### config.mk
export PLATFORM = ihp-sg13g2
export DESIGN_NAME = mem_arbiter
export DESIGN_NICKNAME = d
export VERILOG_FILES = /design/src/rtl/mem_arbiter_pkg.sv /design/src/rtl/mem_arbiter_rr_pick.sv /design/src/rtl/mem_arbiter.sv
export SDC_FILE = /design/constraint.sdc
export NUM_CORES = 1
export LEC_CHECK = 0
export ABC_AREA = 0
export BUFFER_PORTS_ARGS = -buffer_cell sg13g2_buf_2
export CORE_MARGIN = 20
export CORE_UTILIZATION = 45
export CTS_BUF_LIST = sg13g2_buf_8
export CTS_CLUSTER_SIZE = 8
export DETAILED_ROUTE_END_ITERATION = 8
export GPL_TIMING_DRIVEN = 0
export HOLD_SLACK_MARGIN = 0.15
export MAX_ROUTING_LAYER = Metal4
export PLACE_DENSITY = 0.75
export SLEW_MARGIN = 25
export SYNTH_ARGS = -nofsm -noshare
export SYNTH_HDL_FRONTEND = slang
export SYNTH_SLANG_ARGS = --single-unit
### constraint.sdc
create_clock -name clk -period 2.95 [get_ports clk]
set_input_delay 0.1475 -clock clk [delete_from_list [all_inputs] [get_ports clk]]
set_output_delay 0.1475 -clock clk [all_outputs]
set_load 0.02 [all_outputs]
### src/rtl/mem_arbiter_pkg.sv
// Shared types for the IF/D memory arbiter.
package mem_arb_pkg;

    typedef enum logic [1:0] {
        s_arb_idle,
        s_arb_access,
        s_arb_resp
    } s_arb;

    typedef enum logic {
        owner_if,
        owner_d
    } arb_owner;

    localparam logic [3:0] WE_NONE = 4'b0000;

    // Wide enough for RD_LAT-1 with RD_LAT up to 7.
    localparam int unsigned LAT_W = 3;

endpackage

### src/rtl/mem_arbiter_rr_pick.sv
// Two-way round-robin picker. o_gnt[0] = IF, o_gnt[1] = D.
// On a tie the requester that did not win last time is chosen.
module rr_pick
    import mem_arb_pkg::*;
(
    input  logic       i_if_req,
    input  logic       i_d_req,
    input  arb_owner   i_last_owner,
    output logic [1:0] o_gnt
);

    // Pick at most one requester, alternating on ties.
    always_comb begin
        o_gnt = '0;
        if (i_if_req && i_d_req) begin
            if (i_last_owner == owner_if) begin
                o_gnt = 2'b10;
            end else begin
                o_gnt = 2'b01;
            end
        end else if (i_if_req) begin
            o_gnt = 2'b01;
        end else if (i_d_req) begin
            o_gnt = 2'b10;
        end
    end

endmodule

### src/rtl/mem_arbiter.sv
// Arbiter sharing one single-ported BRAM between the instruction-fetch
// requester (IF) and the load/store requester (D). One transaction is
// outstanding at a time; responses are routed back to the owner.
module mem_arbiter
    import mem_arb_pkg::*;
#(
    parameter int unsigned ADDR_W = 32,
    parameter int unsigned DATA_W = 32,
    parameter int unsigned RD_LAT = 1
) (
    input  logic              clk,
    input  logic              rstn,
    input  logic              if_req,
    input  logic [ADDR_W-1:0] if_addr,
    output logic              if_gnt,
    output logic              if_rvalid,
    output logic [DATA_W-1:0] if_rdata,
    input  logic              d_req,
    input  logic [3:0]        d_we,
    input  logic [ADDR_W-1:0] d_addr,
    input  logic [DATA_W-1:0] d_wdata,
    output logic              d_gnt,
    output logic              d_rvalid,
    output logic [DATA_W-1:0] d_rdata,
    output logic              mem_en,
    output logic [3:0]        mem_we,
    output logic [ADDR_W-1:0] mem_addr,
    output logic [DATA_W-1:0] mem_din,
    input  logic [DATA_W-1:0] mem_dout
);

    localparam logic [LAT_W-1:0] LAT_RELOAD = LAT_W'(RD_LAT - 1);

    s_arb              r_state;
    s_arb              w_state_nxt;
    arb_owner          r_owner;
    arb_owner          r_last_owner;
    logic [LAT_W-1:0]  r_lat_cnt;
    logic              r_is_wr;
    logic              r_mem_en;
    logic [3:0]        r_mem_we;
    logic [ADDR_W-1:0] r_mem_addr;
    logic [DATA_W-1:0] r_mem_din;
    logic              r_if_rvalid;
    logic [DATA_W-1:0] r_if_rdata;
    logic              r_d_rvalid;
    logic [DATA_W-1:0] r_d_rdata;

    logic [1:0]        w_pick;
    logic              w_idle;
    logic              w_if_gnt;
    logic              w_d_gnt;

    rr_pick u_rr_pick (
        .i_if_req     (if_req),
        .i_d_req      (d_req),
        .i_last_owner (r_last_owner),
        .o_gnt        (w_pick)
    );

    assign w_idle   = (r_state == s_arb_idle);
    assign w_if_gnt = w_idle & w_pick[0];
    assign w_d_gnt  = w_idle & w_pick[1];

    assign if_gnt    = w_if_gnt;
    assign d_gnt     = w_d_gnt;
    assign if_rvalid = r_if_rvalid;
    assign if_rdata  = r_if_rdata;
    assign d_rvalid  = r_d_rvalid;
    assign d_rdata   = r_d_rdata;
    assign mem_en    = r_mem_en;
    assign mem_we    = r_mem_we;
    assign mem_addr  = r_mem_addr;
    assign mem_din   = r_mem_din;

    // FSM state register.
    always_ff @(posedge clk) begin
        if (!rstn) begin
            r_state <= s_arb_idle;
        end else begin
            r_state <= w_state_nxt;
        end
    end

    // FSM next-state: grant -> access -> wait latency -> idle.
    always_comb begin
        w_state_nxt = r_state;
        unique case (r_state)
            s_arb_idle: begin
                if (w_if_gnt || w_d_gnt) begin
                    w_state_nxt = s_arb_access;
                end
            end
            s_arb_access: begin
                w_state_nxt = s_arb_resp;
            end
            s_arb_resp: begin
                if (r_lat_cnt == '0) begin
                    w_state_nxt = s_arb_idle;
                end
            end
            default: begin
                w_state_nxt = s_arb_idle;
            end
        endcase
    end

    // Memory command registers, latency counter and response routing.
    always_ff @(posedge clk) begin
        if (!rstn) begin
            r_owner      <= owner_if;
            r_last_owner <= owner_if;
            r_lat_cnt    <= '0;
            r_is_wr      <= 1'b0;
            r_mem_en     <= 1'b0;
            r_mem_we     <= WE_NONE;
            r_mem_addr   <= '0;
            r_mem_din    <= '0;
            r_if_rvalid  <= 1'b0;
            r_if_rdata   <= '0;
            r_d_rvalid   <= 1'b0;
            r_d_rdata    <= '0;
        end else begin
            r_if_rvalid <= 1'b0;
            r_d_rvalid  <= 1'b0;
            unique case (r_state)
                s_arb_idle: begin
                    if (w_d_gnt) begin
                        r_owner      <= owner_d;
                        r_last_owner <= owner_d;
                        r_mem_en     <= 1'b1;
                        r_mem_addr   <= d_addr;
                        r_mem_we     <= d_we;
                        r_mem_din    <= d_wdata;
                        r_is_wr      <= (d_we != WE_NONE);
                    end else if (w_if_gnt) begin
                        r_owner      <= owner_if;
                        r_last_owner <= owner_if;
                        r_mem_en     <= 1'b1;
                        r_mem_addr   <= if_addr;
                        r_mem_we     <= WE_NONE;
                        r_mem_din    <= '0;
                        r_is_wr      <= 1'b0;
                    end
                end
                s_arb_access: begin
                    r_mem_en  <= 1'b0;
                    r_mem_we  <= WE_NONE;
                    r_lat_cnt <= r_is_wr ? '0 : LAT_RELOAD;
                end
                s_arb_resp: begin
                    if (r_lat_cnt != '0) begin
                        r_lat_cnt <= r_lat_cnt - 1'b1;
                    end else if (r_owner == owner_d) begin
                        r_d_rdata  <= r_is_wr ? '0 : mem_dout;
                        r_d_rvalid <= 1'b1;
                    end else begin
                        r_if_rdata  <= mem_dout;
                        r_if_rvalid <= 1'b1;
                    end
                end
                default: begin
                    r_mem_en <= 1'b0;
                    r_mem_we <= WE_NONE;
                end
            endcase
        end
    end

endmodule
==> run metrics <==
Total Routed Length=roughly 39000 um; Setup CP Type=in2reg; Clock power frac=35.3%; Pre-Repair DR Iteration Count=5; crit share post-route=~66%; Metal4 wire len=2620 um; ratio of cells with drive above 1 in the final layout=a little over a quarter; die area=about 0.04 mm^2; logic gate share of total power=12.8%; pwr/cell area=284 mW/mm^2; PostCTS Resize Cnt=0; max layer used=Metal4; switching power of the nets=between 1 and 1.5 mW; CTS Buf Count=49; Layout Cells excl Fill=1321; # IOs=273; grt ovf=0; fmax=517 MHz; Req. time, crit path=roughly 3100 ps; min Tclk post-route=1930 ps; Ys Warns=1; HPWL after detailed placement=26400 um; clock-pin slew on the worst setup and hold paths=~20 ps; Place WS=1280 ps; Rel. slew slack=90.8%; Max Slew Vio Count=0; largest net degree at the start of global routing=17; final setup margin=between 1000 and 1500 ps; Vias=7486; Inst Count DP=1122; row cnt=41; max-fanout violation count=1; Starting DRT DRC Count=472; post-route ant nets=0; worst-skew pair later-pin latency=310 ps; worst hold path type=reg2reg; VDD IR max=5.02 mV; Well Taps=0; final hold vios=0; Die W=200 um; CTS tree=done; # DRC=0; sw frac=19.9%; internal power=4.29 mW; initial antenna violation count=0; register area share after synthesis=roughly three fifths; Clock Skew=13.5 ps; Final Net Count=around 1400; Max FO, Critical Path=8; failing checks=max-fanout violations; final setup violation count=0; Avg Inst Size Synth=17.8 um^2; Metal2 Wirelength=19900 um; Post-Place Cell Area=around 0.015 mm^2; Leak=546 nW; critical path endpoint category=flop; Vias per Instance=roughly 5.7; post-CTS setup buffers=0; Slew @ Worst Pin=around 230 ps; Die H=200 um; Netlist Area Pre-Place=0.0115 mm^2; CTS Sinks=around 140; Area growth syn-to-layout=64.0%; Netlist cell types=27; Design Power=5.36 mW; core area=0.0248 mm^2; Seq pwr share=between 50% and 60%; Startpoint Class=input port; Core Util, Final=between 70% and 80%; IO Port Bufs=271; post-route cell area=between 0.015 and 0.02 mm^2; Clock H-tree levels=5; setup tns final=0 ps; unrepaired setup endpoints after global routing=no; status=finished with violations; first-pass GRT wire length=56400 um; Initial Util=a little under half; Max-cap violations=0; GP Congestion=between 0.7 and 0.8; wire per inst=~30 um; root buf cell=buf_8; CTS Buffer Depth=3; CP arrival=between 2000 and 2500 ps; Tot GR Track Use=between 15 and 20%; number of diodes=0; cells after synthesis=649; Metal3 wire length=16300 um; vias in the first global route=7453; number of synthesized register bits=approximately 140; worst hold slack=288 ps
cells by family after synthesis:
family,count (synthesis),synth area share [%]
and+or+nand+nor,232,17.0
other,1,0.0629
buffers and inverters,70,6.00
AOI/OAI and AO/OA,204,16.6
DFF,142,60.3
final cells by class:
type / count / area (um^2)
multi-input combinational: 436 / 3880
sequential: 142 / 6960
buffer: 66 / 664
inverter: 4 / 27.2
clock buffer: 49 / 1160
fill: 979 / 5860
timing repair buffer: 468 / 5120
clock inverter: 14 / 76.2
tie: 142 / 1030
registers in the layout (all words and copies together) (netlist names):
register,cells
r_lat_cnt,3
mem_din,32
r_is_wr,1
mem_en,1
d_rvalid,1
if_rvalid,1
mem_we,4
if_rdata,32
d_rdata,32
r_last_owner,1
mem_addr,32
r_state,2
critical path: stages:
cell           delay (ps)
dlygate4sd3_1         360
buf_2                  90
buf_1                 150
buf_1                 150
buf_1                 230
buf_1                 160
buf_1                 220
o21ai_1               100
a21oi_1               110
dlygate4sd3_1         400
power groups by stage:
stage	logic [mW]	clock network (mW)	registers, mW
after floorplan	0.211	0	2.85
after global placement	0.475	0	2.79
after detailed placement	0.508	0	2.80
after CTS	0.654	1.89	2.78
after global routing	0.736	2.00	2.79
final	0.685	1.89	2.78
synthesized netlist by cell type:
master | instances | area (um^2)
nor2_2 | 1 | 10.9
nor3_1 | 1 | 9.07
a21o_1 | 1 | 12.7
nand4_1 | 32 | 348
nor2_1 | 38 | 276
inv_4 | 1 | 10.9
a22oi_1 | 34 | 369
nand3b_1 | 6 | 76.2
nand2b_1 | 6 | 54.4
nor4_1 | 1 | 10.9
buf_1 | 33 | 240
or2_1 | 1 | 9.07
and4_1 | 1 | 14.5
and2_1 | 1 | 9.07
nor2b_1 | 2 | 18.1
buf_4 | 15 | 218
nor4_2 | 1 | 21.8
buf_2 | 15 | 136
a21oi_1 | 72 | 653
o21ai_1 | 97 | 880
or4_1 | 2 | 29.0
inv_1 | 3 | 16.3
nand2_1 | 104 | 755
nand3_1 | 35 | 318
dfrbpq_1 | 142 | 6960
buf_8 | 3 | 70.8
tiehi | 1 | 7.26
path summary, 6_finish.rpt:
check | from | endpoint | slack (ps) | depth (start not counted)
worst max register to register | r_state[1] | mem_addr[17] | 1110 | 11
worst max-delay path | rstn | mem_addr[29] | 1020 | 10
worst min register to register | if_rdata[11] | if_rdata[11] | 290 | 2
worst min-delay path | if_rdata[11] | if_rdata[11] | 290 | 2
placed cells by master, fill, tap and decap left out:
| master | instances |
|---|---|
| buf_2 | 286 |
| dfrbpq_1 | 142 |
| tiehi | 142 |
| dlygate4sd3_1 | 136 |
| nand2_1 | 104 |
| o21ai_1 | 97 |
| buf_1 | 94 |
| a21oi_1 | 72 |
| buf_8 | 52 |
| nor2_1 | 38 |
| nand3_1 | 35 |
| a22oi_1 | 34 |
| nand4_1 | 32 |
| inv_1 | 17 |
| buf_4 | 15 |
| nand2b_1 | 6 |
| nand3b_1 | 6 |
| or4_1 | 2 |
| nor2b_1 | 2 |
| nor2_2 | 1 |
| inv_4 | 1 |
| or2_1 | 1 |
| nor4_2 | 1 |
| nor4_1 | 1 |
| a21o_1 | 1 |
| and2_1 | 1 |
| nor3_1 | 1 |
| and4_1 | 1 |
timing repair:
| item | 4_1_cts | 5_1_grt |
|---|---|---|
| hold buffers | 136 | 0 |
| endpoints found under the setup margin | 0 | 0 |
| endpoints found under the hold margin | 135 | 0 |
metal layers:
| layer | track usage [%] | vias to the layer above |
|---|---|---|
| Metal4 | 0.927 | 0 |
| Metal1 | - | 3603 |
| Metal3 | 18.6 | 361 |
| Metal5 | - | - |
| Metal2 | 33.1 | 3522 |
Note: power is estimated with default switching activity, not from simulation.
